This run uses the ASAP7 PDK with modified .lib files. The gates' delay, capacitance and power values were changed, so the results differ from those of the original ASAP7. The other PDK files (.lef, .gds, wire RC) are unchanged.

==> config.mk <==
export PLATFORM = asap7
export DESIGN_NAME = lsu_initiator
export DESIGN_NICKNAME = d
export VERILOG_FILES = /design/src/rtl/lsu_initiator.sv
export SDC_FILE = /design/constraint.sdc
export NUM_CORES = 1
export LEC_CHECK = 0
export ABC_AREA = 1
export BC_NLDM_LIB_FILES = /design/modified/asap7sc7p5t_AO_RVT_FF_nldm_211120.lib /design/modified/asap7sc7p5t_INVBUF_RVT_FF_nldm_220122.lib /design/modified/asap7sc7p5t_OA_RVT_FF_nldm_211120.lib /design/modified/asap7sc7p5t_SIMPLE_RVT_FF_nldm_211120.lib /design/modified/asap7sc7p5t_SEQ_RVT_FF_nldm_220123.lib
export BUFFER_PORTS_ARGS = -buffer_cell BUFx2_ASAP7_75t_R
export CELL_PAD_IN_SITES_DETAIL_PLACEMENT = 1
export CELL_PAD_IN_SITES_GLOBAL_PLACEMENT = 1
export CORE_ASPECT_RATIO = 1.5
export CORE_MARGIN = 1
export CORE_UTILIZATION = 38
export CORNER = BC
export DETAILED_ROUTE_END_ITERATION = 8
export PLACE_DENSITY = 0.9
export SLEW_MARGIN = 10
export SYNTH_ARGS = -nofsm -noshare
export SYNTH_HDL_FRONTEND = slang
export SYNTH_SLANG_ARGS = --single-unit
==> constraint.sdc <==
# times in ps, capacitances in fF
create_clock -name clk -period 163 [get_ports clk]
set_input_delay 24.45 -clock clk [delete_from_list [all_inputs] [get_ports clk]]
set_output_delay 24.45 -clock clk [all_outputs]
set_load 10 [all_outputs]
==> src/rtl/lsu_initiator.sv <==
// -----------------------------------------------------------------------------
// lsu_initiator
//
// Purpose:
//   Load/store initiator that sits between a pipeline and a single-ported data
//   memory. It accepts one access at a time and registers it. It drives lane
//   enables and a single write strobe for the memory access, waits MEM_LAT
//   cycles, and then returns one response cycle carrying the extended load
//   result and an exception code. The pipeline is stalled (pause) while an
//   access is in flight.
//
// Parameters:
//   MEM_LAT     data-memory access cycles per request (1..15)
//   ADDR_LIMIT  highest legal byte address (used only with alignment checks)
//
// Configuration macro:
//   LSU_ALIGN_CHECK_EN  when defined, misaligned or out-of-range accesses raise
//                       AdEL (4, loads) or AdES (5, stores) and skip memory.
//                       When undefined, rsp_exc is constant 0.
//
// Ports:
//   clk          in   rising-edge clock
//   reset        in   synchronous active-low reset
//   req_valid    in   access request strobe
//   req_ready    out  request can be accepted (IDLE only)
//   req_op       in   0 LW,1 LH,2 LHU,3 LB,4 LBU,5 SW,6 SH,7 SB
//   req_addr     in   byte address
//   req_wdata    in   store data, right-justified
//   req_pc       in   PC of the access
//   mem_adr      out  registered address to memory
//   mem_write    out  registered store data (unshifted)
//   mem_pc       out  registered PC
//   byteen       out  memory lane enables
//   memw_enable  out  write strobe (one cycle per store)
//   mem_read     in   memory read data, right-justified
//   rsp_valid    out  response strobe (DONE)
//   rsp_data     out  extended load result (0 for stores/exceptions)
//   rsp_exc      out  exception code (0 none, 4 AdEL, 5 AdES)
//   pause        out  upstream stall request
// -----------------------------------------------------------------------------
module lsu_initiator #(
    parameter int          MEM_LAT    = 1,
    parameter logic [31:0] ADDR_LIMIT = 32'h0000_3FFF
) (
    input  logic        clk,
    input  logic        reset,
    input  logic        req_valid,
    output logic        req_ready,
    input  logic [2:0]  req_op,
    input  logic [31:0] req_addr,
    input  logic [31:0] req_wdata,
    input  logic [31:0] req_pc,
    output logic [31:0] mem_adr,
    output logic [31:0] mem_write,
    output logic [31:0] mem_pc,
    output logic [3:0]  byteen,
    output logic        memw_enable,
    input  logic [31:0] mem_read,
    output logic        rsp_valid,
    output logic [31:0] rsp_data,
    output logic [4:0]  rsp_exc,
    output logic        pause
);

    localparam logic [1:0] S_IDLE  = 2'd0;
    localparam logic [1:0] S_ISSUE = 2'd1;
    localparam logic [1:0] S_WAIT  = 2'd2;
    localparam logic [1:0] S_DONE  = 2'd3;

    localparam logic [2:0] OP_LW  = 3'd0;
    localparam logic [2:0] OP_LH  = 3'd1;
    localparam logic [2:0] OP_LHU = 3'd2;
    localparam logic [2:0] OP_LB  = 3'd3;
    localparam logic [2:0] OP_LBU = 3'd4;
    localparam logic [2:0] OP_SW  = 3'd5;
    localparam logic [2:0] OP_SH  = 3'd6;
    localparam logic [2:0] OP_SB  = 3'd7;

    localparam logic [4:0] EXC_NONE = 5'd0;
    localparam logic [4:0] EXC_ADEL = 5'd4;
    localparam logic [4:0] EXC_ADES = 5'd5;

    logic [1:0]  r_state;
    logic [3:0]  r_cnt;
    logic [2:0]  r_op;
    logic [31:0] r_addr;
    logic [31:0] r_wdata;
    logic [31:0] r_pc;
    logic [31:0] r_rsp_data;

    logic        w_accept;
    logic        w_r_is_store;
    logic        w_in_access;
    logic [3:0]  w_lanes;
    logic [31:0] w_load_data;
    logic [4:0]  w_exc;

    assign w_accept     = req_valid && (r_state == S_IDLE);
    assign w_r_is_store = (r_op == OP_SW) || (r_op == OP_SH) || (r_op == OP_SB);
    assign w_in_access  = (r_state == S_ISSUE) || (r_state == S_WAIT);

    // Lane enables from the registered access; word/half lanes only look at
    // the address bits that select a lane group, so stray low bits are ignored.
    always_comb begin
        w_lanes = 4'b0000;
        case (r_op)
            OP_LW, OP_SW:          w_lanes = 4'b1111;
            OP_LH, OP_LHU, OP_SH:  w_lanes = r_addr[1] ? 4'b1100 : 4'b0011;
            default:               w_lanes = 4'b0001 << r_addr[1:0];
        endcase
    end

    // Memory returns the selected lanes right-justified, so extension always
    // works from bit 0 regardless of the byte offset.
    always_comb begin
        w_load_data = 32'd0;
        case (r_op)
            OP_LW:   w_load_data = mem_read;
            OP_LH:   w_load_data = {{16{mem_read[15]}}, mem_read[15:0]};
            OP_LHU:  w_load_data = {16'd0, mem_read[15:0]};
            OP_LB:   w_load_data = {{24{mem_read[7]}}, mem_read[7:0]};
            OP_LBU:  w_load_data = {24'd0, mem_read[7:0]};
            default: w_load_data = 32'd0;
        endcase
    end

`ifdef LSU_ALIGN_CHECK_EN
    logic       w_req_is_store;
    logic       w_misaligned;
    logic [4:0] r_exc;

    assign w_req_is_store = (req_op == OP_SW) || (req_op == OP_SH) || (req_op == OP_SB);

    always_comb begin
        w_misaligned = 1'b0;
        case (req_op)
            OP_LW, OP_SW:          w_misaligned = (req_addr[1:0] != 2'b00);
            OP_LH, OP_LHU, OP_SH:  w_misaligned = req_addr[0];
            default:               w_misaligned = 1'b0;
        endcase
    end

    always_comb begin
        w_exc = EXC_NONE;
        if (w_misaligned || (req_addr > ADDR_LIMIT)) begin
            w_exc = w_req_is_store ? EXC_ADES : EXC_ADEL;
        end
    end

    always_ff @(posedge clk) begin
        if (!reset) begin
            r_exc <= EXC_NONE;
        end else if (w_accept) begin
            r_exc <= w_exc;
        end
    end

    assign rsp_exc = r_exc;
`else
    // The limit only matters to the address checks; keep it referenced so the
    // parameter list stays identical in both builds.
    logic w_unused_limit;
    assign w_unused_limit = |ADDR_LIMIT;

    assign w_exc   = EXC_NONE;
    assign rsp_exc = EXC_NONE;
`endif

    always_ff @(posedge clk) begin
        if (!reset) begin
            r_state    <= S_IDLE;
            r_cnt      <= 4'd0;
            r_op       <= OP_LW;
            r_addr     <= 32'd0;
            r_wdata    <= 32'd0;
            r_pc       <= 32'd0;
            r_rsp_data <= 32'd0;
        end else begin
            case (r_state)
                S_IDLE: begin
                    if (w_accept) begin
                        r_op       <= req_op;
                        r_addr     <= req_addr;
                        r_wdata    <= req_wdata;
                        r_pc       <= req_pc;
                        r_rsp_data <= 32'd0;
                        // A faulting access never touches memory.
                        r_state    <= (w_exc != EXC_NONE) ? S_DONE : S_ISSUE;
                    end
                end
                S_ISSUE: begin
                    if (MEM_LAT <= 1) begin
                        r_rsp_data <= w_load_data;
                        r_state    <= S_DONE;
                    end else begin
                        r_cnt   <= 4'(MEM_LAT - 1);
                        r_state <= S_WAIT;
                    end
                end
                S_WAIT: begin
                    if (r_cnt <= 4'd1) begin
                        r_cnt      <= 4'd0;
                        r_rsp_data <= w_load_data;
                        r_state    <= S_DONE;
                    end else begin
                        r_cnt <= r_cnt - 4'd1;
                    end
                end
                default: begin
                    r_state <= S_IDLE;
                end
            endcase
        end
    end

    assign req_ready   = (r_state == S_IDLE);
    assign pause       = (r_state != S_IDLE);
    assign rsp_valid   = (r_state == S_DONE);
    assign rsp_data    = r_rsp_data;
    assign mem_adr     = r_addr;
    assign mem_write   = r_wdata;
    assign mem_pc      = r_pc;
    assign byteen      = w_in_access ? w_lanes : 4'b0000;
    // Gated by reset directly so a store caught by reset never strobes memory.
    assign memw_enable = reset && (r_state == S_ISSUE) && w_r_is_store;

endmodule
==> asap7_excerpts/config.mk <==
# Some lines of asap7/config.mk
# The design's config.mk overrides what is set with ?=.
export DONT_USE_CELLS          = *x1p*_ASAP7* *xp*_ASAP7*
export DONT_USE_CELLS          += SDF* ICG*
export IO_PLACER_H             ?= M4
export IO_PLACER_V             ?= M5
export PLACE_DENSITY ?= 0.60
export MIN_ROUTING_LAYER       ?= M2
export MIN_CLK_ROUTING_LAYER   ?= M4
export MAX_ROUTING_LAYER       ?= M7
==> asap7_excerpts/tech.lef <==
# Some lines of asap7/lef/asap7_tech_1x_201209.lef
LAYER M2
  TYPE ROUTING ;
  DIRECTION HORIZONTAL ;
  WIDTH 0.018 ;
  PITCH 0.045 0.036 ;
END M2
LAYER M3
  TYPE ROUTING ;
  DIRECTION VERTICAL ;
  PITCH 0.036 ;
  WIDTH 0.018 ;
END M3
LAYER M4
  TYPE ROUTING ;
  DIRECTION HORIZONTAL ;
  PITCH 0.048 ;
  WIDTH 0.024 ;
END M4
LAYER M5
  TYPE ROUTING ;
  DIRECTION VERTICAL ;
  PITCH 0.048 ;
  WIDTH 0.024 ;
END M5
LAYER M6
  TYPE ROUTING ;
  DIRECTION HORIZONTAL ;
  PITCH 0.064 ;
  WIDTH 0.032 ;
END M6
LAYER M7
  TYPE ROUTING ;
  DIRECTION VERTICAL ;
  PITCH 0.064 ;
  WIDTH 0.032 ;
  TYPE ROUTING ;
  DIRECTION VERTICAL ;
END M7
# Some lines of asap7/lef/asap7sc7p5t_28_R_1x_220121a.lef
SITE asap7sc7p5t
  CLASS CORE ;
  SIZE 0.054 BY 0.270 ;
END asap7sc7p5t
==> asap7_excerpts/setRC.tcl <==
# Some lines of asap7/setRC.tcl
# kohm/um and fF/um, for estimates until the routed wires are extracted.
set_layer_rc -layer M2 -resistance 4.62311E-02 -capacitance 1.84542E-01
set_layer_rc -layer M3 -resistance 3.63251E-02 -capacitance 1.53955E-01
set_layer_rc -layer M4 -resistance 2.03083E-02 -capacitance 1.89434E-01
set_layer_rc -layer M5 -resistance 1.93005E-02 -capacitance 1.71593E-01
set_layer_rc -layer M6 -resistance 1.18619E-02 -capacitance 1.76146E-01
set_layer_rc -layer M7 -resistance 1.25311E-02 -capacitance 1.47030E-01
set_wire_rc -signal -resistance 3.23151E-02 -capacitance 1.73323E-01
set_wire_rc -clock -resistance 5.13971E-02 -capacitance 1.44549E-01
==> asap7_excerpts/modified/cells.lib <==
/* modified .lib (not the original values) */
/* An excerpt, not the whole library; the values are the modified ones that the flow read. Cells:
   for some kinds of gate, the type with the most instances after synthesis. It also covers part of
   the worst setup path after layout. Some of that path's arcs have their delay table, with only the
   index points near the path's slews and loads. Of an arc's conditions, only those that set its
   delay on the path are kept. The other tables are samples, cut to their first index points. Units
   and nominal conditions, the same in each file, are given once. Everything else is left out. */
/* /design/modified/asap7sc7p5t_AO_RVT_FF_nldm_211120.lib (modified) */
library (asap7sc7p5t_AO_RVT_FF_nldm_211120) {
  delay_model : table_lookup;
  capacitive_load_unit (1,ff);
  leakage_power_unit : "1pW";
  time_unit : "1ps";
  voltage_unit : "1V";
  nom_voltage : 0.77;
  lu_table_template (delay_template_7x7_x1) {
    variable_1 : input_net_transition;
    variable_2 : total_output_net_capacitance;
  }
  cell (AOI21x1_ASAP7_75t_R) {
    area : 0.11664;
    leakage_power () {
      value : 76.753;
    }
    pin (Y) {
      direction : output;
      function : "(!A1 * !B) + (!A2 * !B)";
      timing () {
        related_pin : "B";
        timing_sense : negative_unate;
        timing_type : combinational;
        when : "(A1 * !A2)";
        cell_fall (delay_template_7x7_x1) {
          index_1 ("20, 40");
          index_2 ("0.72, 1.44, 2.88");
          values ( \
            "8.74939, 11.014, 14.6227", \
            "11.0935, 14.0785, 18.9073" \
          );
        }
      }
    }
    pin (A1) {
      direction : input;
      capacitance : 1.01663;
      rise_capacitance : 1.00309;
      fall_capacitance : 1.01663;
    }
    pin (A2) {
      direction : input;
      capacitance : 0.893611;
      rise_capacitance : 0.892849;
      fall_capacitance : 0.893611;
    }
    pin (B) {
      direction : input;
      capacitance : 1.01813;
      rise_capacitance : 1.01813;
      fall_capacitance : 1.01609;
    }
  }
}
/* /design/modified/asap7sc7p5t_INVBUF_RVT_FF_nldm_220122.lib (modified) */
library (asap7sc7p5t_INVBUF_RVT_FF_nldm_211120) {
  lu_table_template (delay_template_7x7_x1) {
    variable_1 : input_net_transition;
    variable_2 : total_output_net_capacitance;
  }
  power_lut_template (power_template_7x7_x1) {
    variable_1 : input_transition_time;
    variable_2 : total_output_net_capacitance;
  }
  cell (BUFx2_ASAP7_75t_R) {
    area : 0.0729;
    leakage_power () {
      value : 86.9786;
    }
    pin (Y) {
      direction : output;
      function : "A";
    }
    pin (A) {
      direction : input;
      capacitance : 0.467404;
      rise_capacitance : 0.467404;
      fall_capacitance : 0.467132;
    }
  }
  cell (BUFx6f_ASAP7_75t_R) {
    area : 0.1458;
    pin (Y) {
      direction : output;
      function : "A";
      timing () {
        related_pin : "A";
        timing_sense : positive_unate;
        timing_type : combinational;
        cell_fall (delay_template_7x7_x1) {
          index_1 ("5, 10, 20");
          index_2 ("5.76, 11.52");
          values ( \
            "11.5649, 13.9493", \
            "13.0362, 15.4382", \
            "15.7337, 18.0917" \
          );
        }
      }
    }
    pin (A) {
      direction : input;
      capacitance : 1.07986;
      rise_capacitance : 1.07986;
      fall_capacitance : 1.07699;
    }
  }
  cell (INVx1_ASAP7_75t_R) {
    area : 0.04374;
    leakage_power () {
      value : 25.4406;
    }
    pin (Y) {
      direction : output;
      function : "!A";
      internal_power () {
        related_pin : "A";
        rise_power (power_template_7x7_x1) {
          index_1 ("5, 10");
          index_2 ("0.72, 1.44, 2.88");
          values ( \
            "0.106158, 0.109332, 0.111938", \
            "0.102211, 0.104122, 0.106056" \
          );
        }
      }
    }
    pin (A) {
      direction : input;
      capacitance : 0.642693;
      rise_capacitance : 0.642657;
      fall_capacitance : 0.642693;
    }
  }
  cell (INVx2_ASAP7_75t_R) {
    area : 0.05832;
    pin (Y) {
      direction : output;
      function : "!A";
      timing () {
        related_pin : "A";
        timing_sense : negative_unate;
        timing_type : combinational;
        cell_fall (delay_template_7x7_x1) {
          index_1 ("10, 20");
          index_2 ("1.44, 2.88");
          values ( \
            "7.37735, 10.1643", \
            "9.27675, 12.9963" \
          );
        }
      }
    }
    pin (A) {
      direction : input;
      capacitance : 1.24122;
      rise_capacitance : 1.24032;
      fall_capacitance : 1.24122;
    }
  }
}
/* /design/modified/asap7sc7p5t_OA_RVT_FF_nldm_211120.lib (modified) */
library (asap7sc7p5t_OA_RVT_FF_nldm_211120) {
  lu_table_template (delay_template_7x7_x1) {
    variable_1 : input_net_transition;
    variable_2 : total_output_net_capacitance;
  }
  power_lut_template (power_template_7x7_x1) {
    variable_1 : input_transition_time;
    variable_2 : total_output_net_capacitance;
  }
  cell (OA21x2_ASAP7_75t_R) {
    area : 0.10206;
    leakage_power () {
      value : 85.243;
    }
    pin (Y) {
      direction : output;
      function : "(A1 * B) + (A2 * B)";
      timing () {
        related_pin : "A1";
        timing_sense : positive_unate;
        timing_type : combinational;
        cell_rise (delay_template_7x7_x1) {
          index_1 ("5, 10, 20");
          index_2 ("1.44, 2.88");
          values ( \
            "12.9397, 15.0333", \
            "14.1488, 16.2429", \
            "16.4669, 18.5395" \
          );
        }
      }
      internal_power () {
        related_pin : "B";
        when : "(!A1 * A2)";
        rise_power (power_template_7x7_x1) {
          index_1 ("5, 10");
          index_2 ("1.44, 2.88, 5.76");
          values ( \
            "0.203412, 0.212825, 0.223315", \
            "0.197885, 0.206673, 0.217721" \
          );
        }
      }
    }
    pin (A1) {
      direction : input;
      capacitance : 0.445217;
      rise_capacitance : 0.439286;
      fall_capacitance : 0.445217;
    }
    pin (A2) {
      direction : input;
      capacitance : 0.466913;
      rise_capacitance : 0.466913;
      fall_capacitance : 0.466863;
    }
    pin (B) {
      direction : input;
      capacitance : 0.458151;
      rise_capacitance : 0.458151;
      fall_capacitance : 0.453061;
    }
  }
}
/* /design/modified/asap7sc7p5t_SIMPLE_RVT_FF_nldm_211120.lib (modified) */
library (asap7sc7p5t_SIMPLE_RVT_FF_nldm_250407) {
  lu_table_template (delay_template_7x7) {
    variable_1 : input_net_transition;
    variable_2 : total_output_net_capacitance;
  }
  cell (AND4x1_ASAP7_75t_R) {
    area : 0.10206;
    cell_leakage_power : 74.2358;
    leakage_power () {
      value : 74.2358;
    }
    pin (Y) {
      direction : output;
      function : "(A * B * C * D)";
      timing () {
        related_pin : "A";
        timing_sense : positive_unate;
        timing_type : combinational;
        cell_rise (delay_template_7x7) {
          index_1 ("5, 10, 20");
          index_2 ("0.72, 1.44, 2.88");
          values ( \
            "18.2729, 21.0428, 25.6925", \
            "19.3842, 22.1529, 26.7909", \
            "21.8718, 24.6278, 29.2519" \
          );
        }
      }
    }
    pin (A) {
      direction : input;
      capacitance : 0.532648;
      rise_capacitance : 0.531674;
      fall_capacitance : 0.532648;
    }
    pin (B) {
      direction : input;
      capacitance : 0.497226;
      rise_capacitance : 0.497226;
      fall_capacitance : 0.488686;
    }
    pin (C) {
      direction : input;
      capacitance : 0.49581;
      rise_capacitance : 0.49581;
      fall_capacitance : 0.486512;
    }
    pin (D) {
      direction : input;
      capacitance : 0.510345;
      rise_capacitance : 0.510345;
      fall_capacitance : 0.500457;
    }
  }
  cell (NAND2x1_ASAP7_75t_R) {
    area : 0.08748;
    cell_leakage_power : 80.3251;
    leakage_power () {
      value : 80.3251;
    }
    pin (Y) {
      direction : output;
      function : "(!A) + (!B)";
      timing () {
        related_pin : "A";
        timing_sense : negative_unate;
        timing_type : combinational;
        cell_rise (delay_template_7x7) {
          index_1 ("5, 10, 20");
          index_2 ("0.72, 1.44, 2.88");
          values ( \
            "7.36719, 9.26934, 12.9668", \
            "8.92428, 10.8378, 14.5605", \
            "11.6796, 13.9564, 17.8258" \
          );
        }
      }
    }
    pin (A) {
      direction : input;
      capacitance : 1.02503;
      rise_capacitance : 1.02503;
      fall_capacitance : 0.993044;
    }
    pin (B) {
      direction : input;
      capacitance : 1.02652;
      rise_capacitance : 1.02499;
      fall_capacitance : 1.02652;
    }
  }
  cell (NOR2x1_ASAP7_75t_R) {
    area : 0.08748;
    cell_leakage_power : 53.6713;
    leakage_power () {
      value : 53.6713;
    }
    pin (Y) {
      direction : output;
      function : "(!A * !B)";
      timing () {
        related_pin : "A";
        timing_sense : negative_unate;
        timing_type : combinational;
        cell_rise (delay_template_7x7) {
          index_1 ("5, 10");
          index_2 ("0.72, 1.44");
          values ( \
            "6.86443, 8.7756", \
            "8.09743, 10.0696" \
          );
        }
      }
    }
    pin (A) {
      direction : input;
      capacitance : 1.03497;
      rise_capacitance : 1.00011;
      fall_capacitance : 1.03497;
    }
    pin (B) {
      direction : input;
      capacitance : 1.04898;
      rise_capacitance : 1.04898;
      fall_capacitance : 1.04712;
    }
  }
  cell (OR2x2_ASAP7_75t_R) {
    area : 0.08748;
    cell_leakage_power : 117.479;
    leakage_power () {
      value : 117.479;
    }
    pin (Y) {
      direction : output;
      function : "(A) + (B)";
      timing () {
        related_pin : "A";
        timing_sense : positive_unate;
        timing_type : combinational;
        cell_rise (delay_template_7x7) {
          index_1 ("5, 10, 20");
          index_2 ("1.44, 2.88");
          values ( \
            "13.2838, 15.4743", \
            "14.7353, 16.92", \
            "17.4709, 19.6556" \
          );
        }
      }
    }
    pin (A) {
      direction : input;
      capacitance : 0.568378;
      rise_capacitance : 0.555896;
      fall_capacitance : 0.568378;
    }
    pin (B) {
      direction : input;
      capacitance : 0.566322;
      rise_capacitance : 0.566322;
      fall_capacitance : 0.565756;
    }
  }
  cell (TIELOx1_ASAP7_75t_R) {
    area : 0.04374;
    cell_leakage_power : 1.74409;
    leakage_power () {
      value : 1.74409;
    }
    pin (L) {
      direction : output;
      function : "0";
    }
  }
  cell (XNOR2x2_ASAP7_75t_R) {
    area : 0.16038;
    cell_leakage_power : 135.841;
    leakage_power () {
      value : 135.841;
    }
    pin (Y) {
      direction : output;
      function : "(A * B) + (!A * !B)";
      timing () {
        related_pin : "A";
        timing_sense : non_unate;
        timing_type : combinational;
        cell_rise (delay_template_7x7) {
          index_1 ("5, 10, 20");
          index_2 ("1.44, 2.88, 5.76");
          values ( \
            "27.1632, 30.1335, 35.4663", \
            "28.6768, 31.6542, 36.9816", \
            "31.3259, 34.2995, 39.6406" \
          );
        }
      }
    }
    pin (A) {
      direction : input;
      capacitance : 1.11471;
      rise_capacitance : 1.1081;
      fall_capacitance : 1.11471;
    }
    pin (B) {
      direction : input;
      capacitance : 1.04477;
      rise_capacitance : 1.04477;
      fall_capacitance : 0.945764;
    }
  }
}
/* /design/modified/asap7sc7p5t_SEQ_RVT_FF_nldm_220123.lib (modified) */
library (asap7sc7p5t_SEQ_RVT_FF_nldm_220123) {
  lu_table_template (delay_template_7x7) {
    variable_1 : input_net_transition;
    variable_2 : total_output_net_capacitance;
  }
  power_lut_template (passive_power_template_7x1) {
    variable_1 : input_transition_time;
  }
  cell (DFFHQNx1_ASAP7_75t_R) {
    area : 0.2916;
    leakage_power () {
      value : 96.4467;
    }
    pin (QN) {
      direction : output;
      function : "IQN";
    }
    pin (CLK) {
      direction : input;
      capacitance : 0.448929;
      rise_capacitance : 0.445006;
      fall_capacitance : 0.448929;
      internal_power () {
        when : "(!D * !QN)";
        fall_power (passive_power_template_7x1) {
          index_1 ("5, 10");
          values ( \
            "0.795632, 0.78921" \
          );
        }
      }
    }
    pin (D) {
      direction : input;
      capacitance : 0.534361;
      rise_capacitance : 0.534361;
      fall_capacitance : 0.53256;
    }
    ff (IQN,IQNN) {
      clocked_on : "CLK";
      next_state : "!D";
    }
  }
  cell (DFFHQNx2_ASAP7_75t_R) {
    area : 0.30618;
    pin (QN) {
      direction : output;
      function : "IQN";
      timing () {
        related_pin : "CLK";
        timing_sense : non_unate;
        timing_type : rising_edge;
        cell_rise (delay_template_7x7) {
          index_1 ("5, 10");
          index_2 ("2.88, 5.76");
          values ( \
            "33.2846, 38.014", \
            "34.4893, 39.236" \
          );
        }
      }
    }
    pin (CLK) {
      direction : input;
      capacitance : 0.448885;
      rise_capacitance : 0.444977;
      fall_capacitance : 0.448885;
    }
    pin (D) {
      direction : input;
      capacitance : 0.534536;
      rise_capacitance : 0.534536;
      fall_capacitance : 0.532712;
    }
    ff (IQN,IQNN) {
      clocked_on : "CLK";
      next_state : "!D";
    }
  }
}
The following results are with the modified .lib, not the original.
* Use of the excerpt's cells after synthesis
** Instances and area
- OA21x2 :: count 200, area 20.412 µm²
- DFFHQNx1 :: count 137, area 39.949 µm²
- INVx1 :: count 137, area 5.992 µm²
- BUFx2 :: count 47, area 3.426 µm²
- AOI21x1 :: count 31, area 3.616 µm²
- NAND2x1 :: count 27, area 2.362 µm²
- AND4x1 :: count 17, area 1.735 µm²
- NOR2x1 :: count 16, area 1.400 µm²
- BUFx6f :: count 8, area 1.166 µm²
- INVx2 :: count 3, area 0.175 µm²
- XNOR2x2 :: count 2, area 0.321 µm²
- OR2x2 :: count 1, area 0.087 µm²
- TIELOx1 :: count 1, area 0.044 µm²
- other types (10) :: count 86, area 10.031 µm²
- total :: count 713, area 90.717 µm²

* Worst setup path after layout, arc by arc
Loads are pin plus wire capacitance. Wire resistance can move a delay away from a plain table lookup.
** Launch
- Path kind :: register to output
- Clock arrival at the launching flip-flop :: 48.7 ps
** Arcs
- DFFHQNx2 :: arc CLK to QN, edges rise to rise, wire delay to the input 0.0 ps, input slew 8.2 ps, load capacitance 3.38 fF, arc delay 34.7 ps, output arrival 83.5 ps
- INVx2 :: arc A to Y, edges rise to fall, wire delay to the input 0.4 ps, input slew 17.0 ps, load capacitance 1.86 fF, arc delay 9.7 ps, output arrival 93.5 ps
- NAND2x1 :: arc B to Y, edges fall to rise, wire delay to the input 0.1 ps, input slew 11.8 ps, load capacitance 3.08 fF, arc delay 14.2 ps, output arrival 107.8 ps
- NAND2x2 :: arc B to Y, edges rise to fall, wire delay to the input 0.2 ps, input slew 23.6 ps, load capacitance 3.31 fF, arc delay 10.3 ps, output arrival 118.4 ps
- NAND2x1 :: arc A to Y, edges fall to rise, wire delay to the input 0.8 ps, input slew 14.3 ps, load capacitance 2.54 fF, arc delay 14.9 ps, output arrival 134.1 ps
- AOI21x1 :: arc B to Y, edges rise to fall, wire delay to the input 0.3 ps, input slew 20.2 ps, load capacitance 1.26 fF, arc delay 10.4 ps, output arrival 144.8 ps
- BUFx6f :: arc A to Y, edges fall to fall, wire delay to the input 0.1 ps, input slew 15.2 ps, load capacitance 10.32 fF, arc delay 15.6 ps, output arrival 160.5 ps
** At the end point
- Data arrival time :: 161.9 ps
- Data required time :: 138.6 ps
- Slack :: -23.3 ps

The following results are with the modified .lib, not the original.
==> metrics.txt <==
status finished with violations; violated checks setup timing; GRT Max-Usage Layer M3; yosys warns 1; RSZ-0062 raised after global routing yes; Post-Synthesis Cells between 700 and 800; H-tree level count 4; Clock Latency Late Sink 50 ps; Leak approximately 0.08 uW; Setup Viol. Count Final 106; final core utilization approximately 61%; Max Buffers Root-to-Sink 2; area grow syn2layout 57.31%; via/cell ratio 6.438; IO buf count about 270; Die H 20.92 um; crit end category output pin; Vias 9,013; Setup WS pre-CTS 7.274 ps; Max-Cap Viols 0; Initial Utilization 38.70%; Post-route DRC 0; Initial DRC Count 165; Final min period between 150 and 200 ps; Worst Slack Setup Final -23.34 ps; Hold/Removal Path Class in2reg; Setup Skew 4.875 ps; endpoints failing hold 0; Post-Syn Area approximately 90 um^2; Final Max Slew Viols 0; Tot Pwr 5040 uW; Most Frequent Cell on Critical Path NAND2x1; top cells by area, synth DFFHQNx1 (44%), OA21x2 (23%), OAI21x1 (8.2%); Num Clock Sinks approximately 140; clock-pin slew on the worst setup and hold paths 9 ps; Wirelength per Cell roughly 2.6 um; M3 Usage GRT 29.21%; Yosys top cell by area DFFHQNx1; cell area after layout between 100 and 150 um^2; largest net degree at the start of global routing 67; synth unique cells 23; asr flop ratio synth 0%; routed wire length 3662 um; share of layout cells above drive strength 1 66.24%; Max Fclk 5367 MHz; Synth top area share 44.04%; post-detail-place hpwl 1828 um; Worst-Margin Slew 69.45 ps; clock root buffer BUFx4; Core Box Area 234.4 um^2; most frequent cell after synthesis OA21x2; Yosys reg bits roughly 140; Placer Congestion 0.5816; first drt pass iteration count 4; row count 69; area post-placement 112.2 um^2; first-pass GRT wire length 4800 um; remaining antenna violation count 0; startpoint types flip-flop; TritonCTS clock tree built; CP max stage cell DFFHQNx2; worst setup path class reg2out; part of the cycle the worst path needs 114.3%; worst-path cell chain INVx2 -> NAND2x1 -> NAND2x2 -> NAND2x1 -> AOI21x1 -> BUFx6f; diode count 0; crit-path max FO 3; syn avg cell area 0.1272 um^2; Top Ports roughly 280; GR Util All Layers 12.70%; leading cell types by count after synthesis OA21x2 (200), DFFHQNx1 (137), INVx1 (137), OAI21x1 (64), BUFx2 (47); vias in the first global route slightly below 9,000; M4 GRT Util 5.562%; pwr/cell area between 30,000 and 40,000 nW/um^2; register area share after synthesis 44.04%; Crit path arrival time 162 ps; CP max stage delay about 35 ps; GR Util M2 a little over a fifth; die area 305.8 um^2; Total Nets Final 1,384; die span in x 14.62 um; CP required 139 ps; TritonCTS buffer count 17; Max VDD drop 8.033 mV; relative slew slack between 70 and 80%; # fillers 1,822; Remaining Overflow, GRT 0; ys flop type DFFHQNx1
==> metrics by stage <==
step                setup TNS, ps  hold WS [ps]  std cells
finish                     -931.4         2.611       1400
floorplan                       0         28.44        717
detailed placement              0         37.28       1091
CTS                        -138.6       -0.5559       1360
global route                -1276        0.1015       1400
global placement                0         36.79       1091
==> registers in the layout (all words and copies together) (netlist names) <==
name and count:
r_op 3, r_state 2, mem_write 32, rsp_data 32, mem_adr 32, mem_pc 32, r_cnt 4
==> timing repair <==
action                                  in CTS  in global routing
endpoints found under the setup margin       9                 94
hold endpoints to repair                   122                  1
resized for setup                           34                 79
pin swaps                                    5                 12
setup buffers                               11                 22
cloned                                       0                 18
hold buffers                               227                  1
==> where the power goes <==
group          switching, uW  internal [uW]
logic                   1480            795
registers               84.5           1750
clock network            475            460
==> worst paths after layout <==
path / depth (start not counted) / slack [ps] / endpoint / from
worst max-delay path: 6 / -23 / byteen[1] / r_state[0]$_SDFFE_PN0P_
worst min-delay path: 4 / 3 / rsp_data[16]$_SDFFE_PN0P_ / mem_read[16]
worst max register to register: 10 / -15 / mem_adr[25]$_SDFFE_PN0P_ / r_state[1]$_SDFFE_PN0P_
worst min register to register: 3 / 37 / rsp_data[18]$_SDFFE_PN0P_ / rsp_data[18]$_SDFFE_PN0P_
==> kinds of logic after synthesis <==
family          after synthesis  share of synthesized area (%)
xor+xnor                      2                         0.3536
compound gates              306                          36.07
simple gates                 67                          7.088
buf+inv                     200                          12.41
other cells                   1                        0.04822
flops                       137                          44.04
==> layer usage <==
layer	routed length, um	vias up	share of wire [%]
M1	-	3368	-
M2	1054	4810	29
M3	2020	652	55
M4	372	183	10
M5	213	0	5.8
M6	0	0	0
M7	0	-	0
==> cell type report <==
cell class              instances  area (um^2)  area share (%)
repair buffers                571        47.34           33.17
flip-flops and latches        137        39.99           28.02
multi-input cells             375        39.70           27.82
inverters                     141        6.357           4.454
clock buffers                  24        4.374           3.065
well taps                     138        4.024           2.820
clock inverters                 7       0.4666          0.3269
repair inverters                2       0.2333          0.1635
tie cells                       5       0.2187          0.1532
==> placed cells by master, fill, tap and decap left out, types with 2 or more instances in the layout <==
| cell | netlist | routed |
|---|---|---|
| NAND2x1 | 27 | 25 |
| NAND2x2 | 2 | 4 |
| TIELOx1 | 1 | 5 |
| BUFx2 | 47 | 492 |
| INVx2 | 3 | 10 |
| BUFx6f | 8 | 37 |
| XNOR2x2 | 2 | 2 |
| OAI21x1 | 64 | 64 |
| BUFx10 | 0 | 16 |
| BUFx3 | 2 | 31 |
| DFFHQNx1 | 137 | 134 |
| OA211x2 | 9 | 9 |
| AO21x1 | 2 | 2 |
| NOR2x1 | 16 | 14 |
| BUFx4f | 2 | 4 |
| NOR2x2 | 1 | 3 |
| OA21x2 | 200 | 200 |
| INVx3 | 0 | 5 |
| AOI21x1 | 31 | 31 |
| BUFx12f | 0 | 12 |
| INVx1 | 137 | 132 |
| INVx6 | 0 | 2 |
| AND4x1 | 17 | 17 |
| NAND3x1 | 2 | 2 |
| DFFHQNx2 | 0 | 3 |
==> critical path: cells and delay by family (launching register included) <==
kind                   cells  cell delay (ps)
AND/OR/NAND/NOR            3               39
flip-flops                 1               35
AO/OA/AOI/OAI              1               10
buffers and inverters      2               25
(Power assumes the default switching activity.)
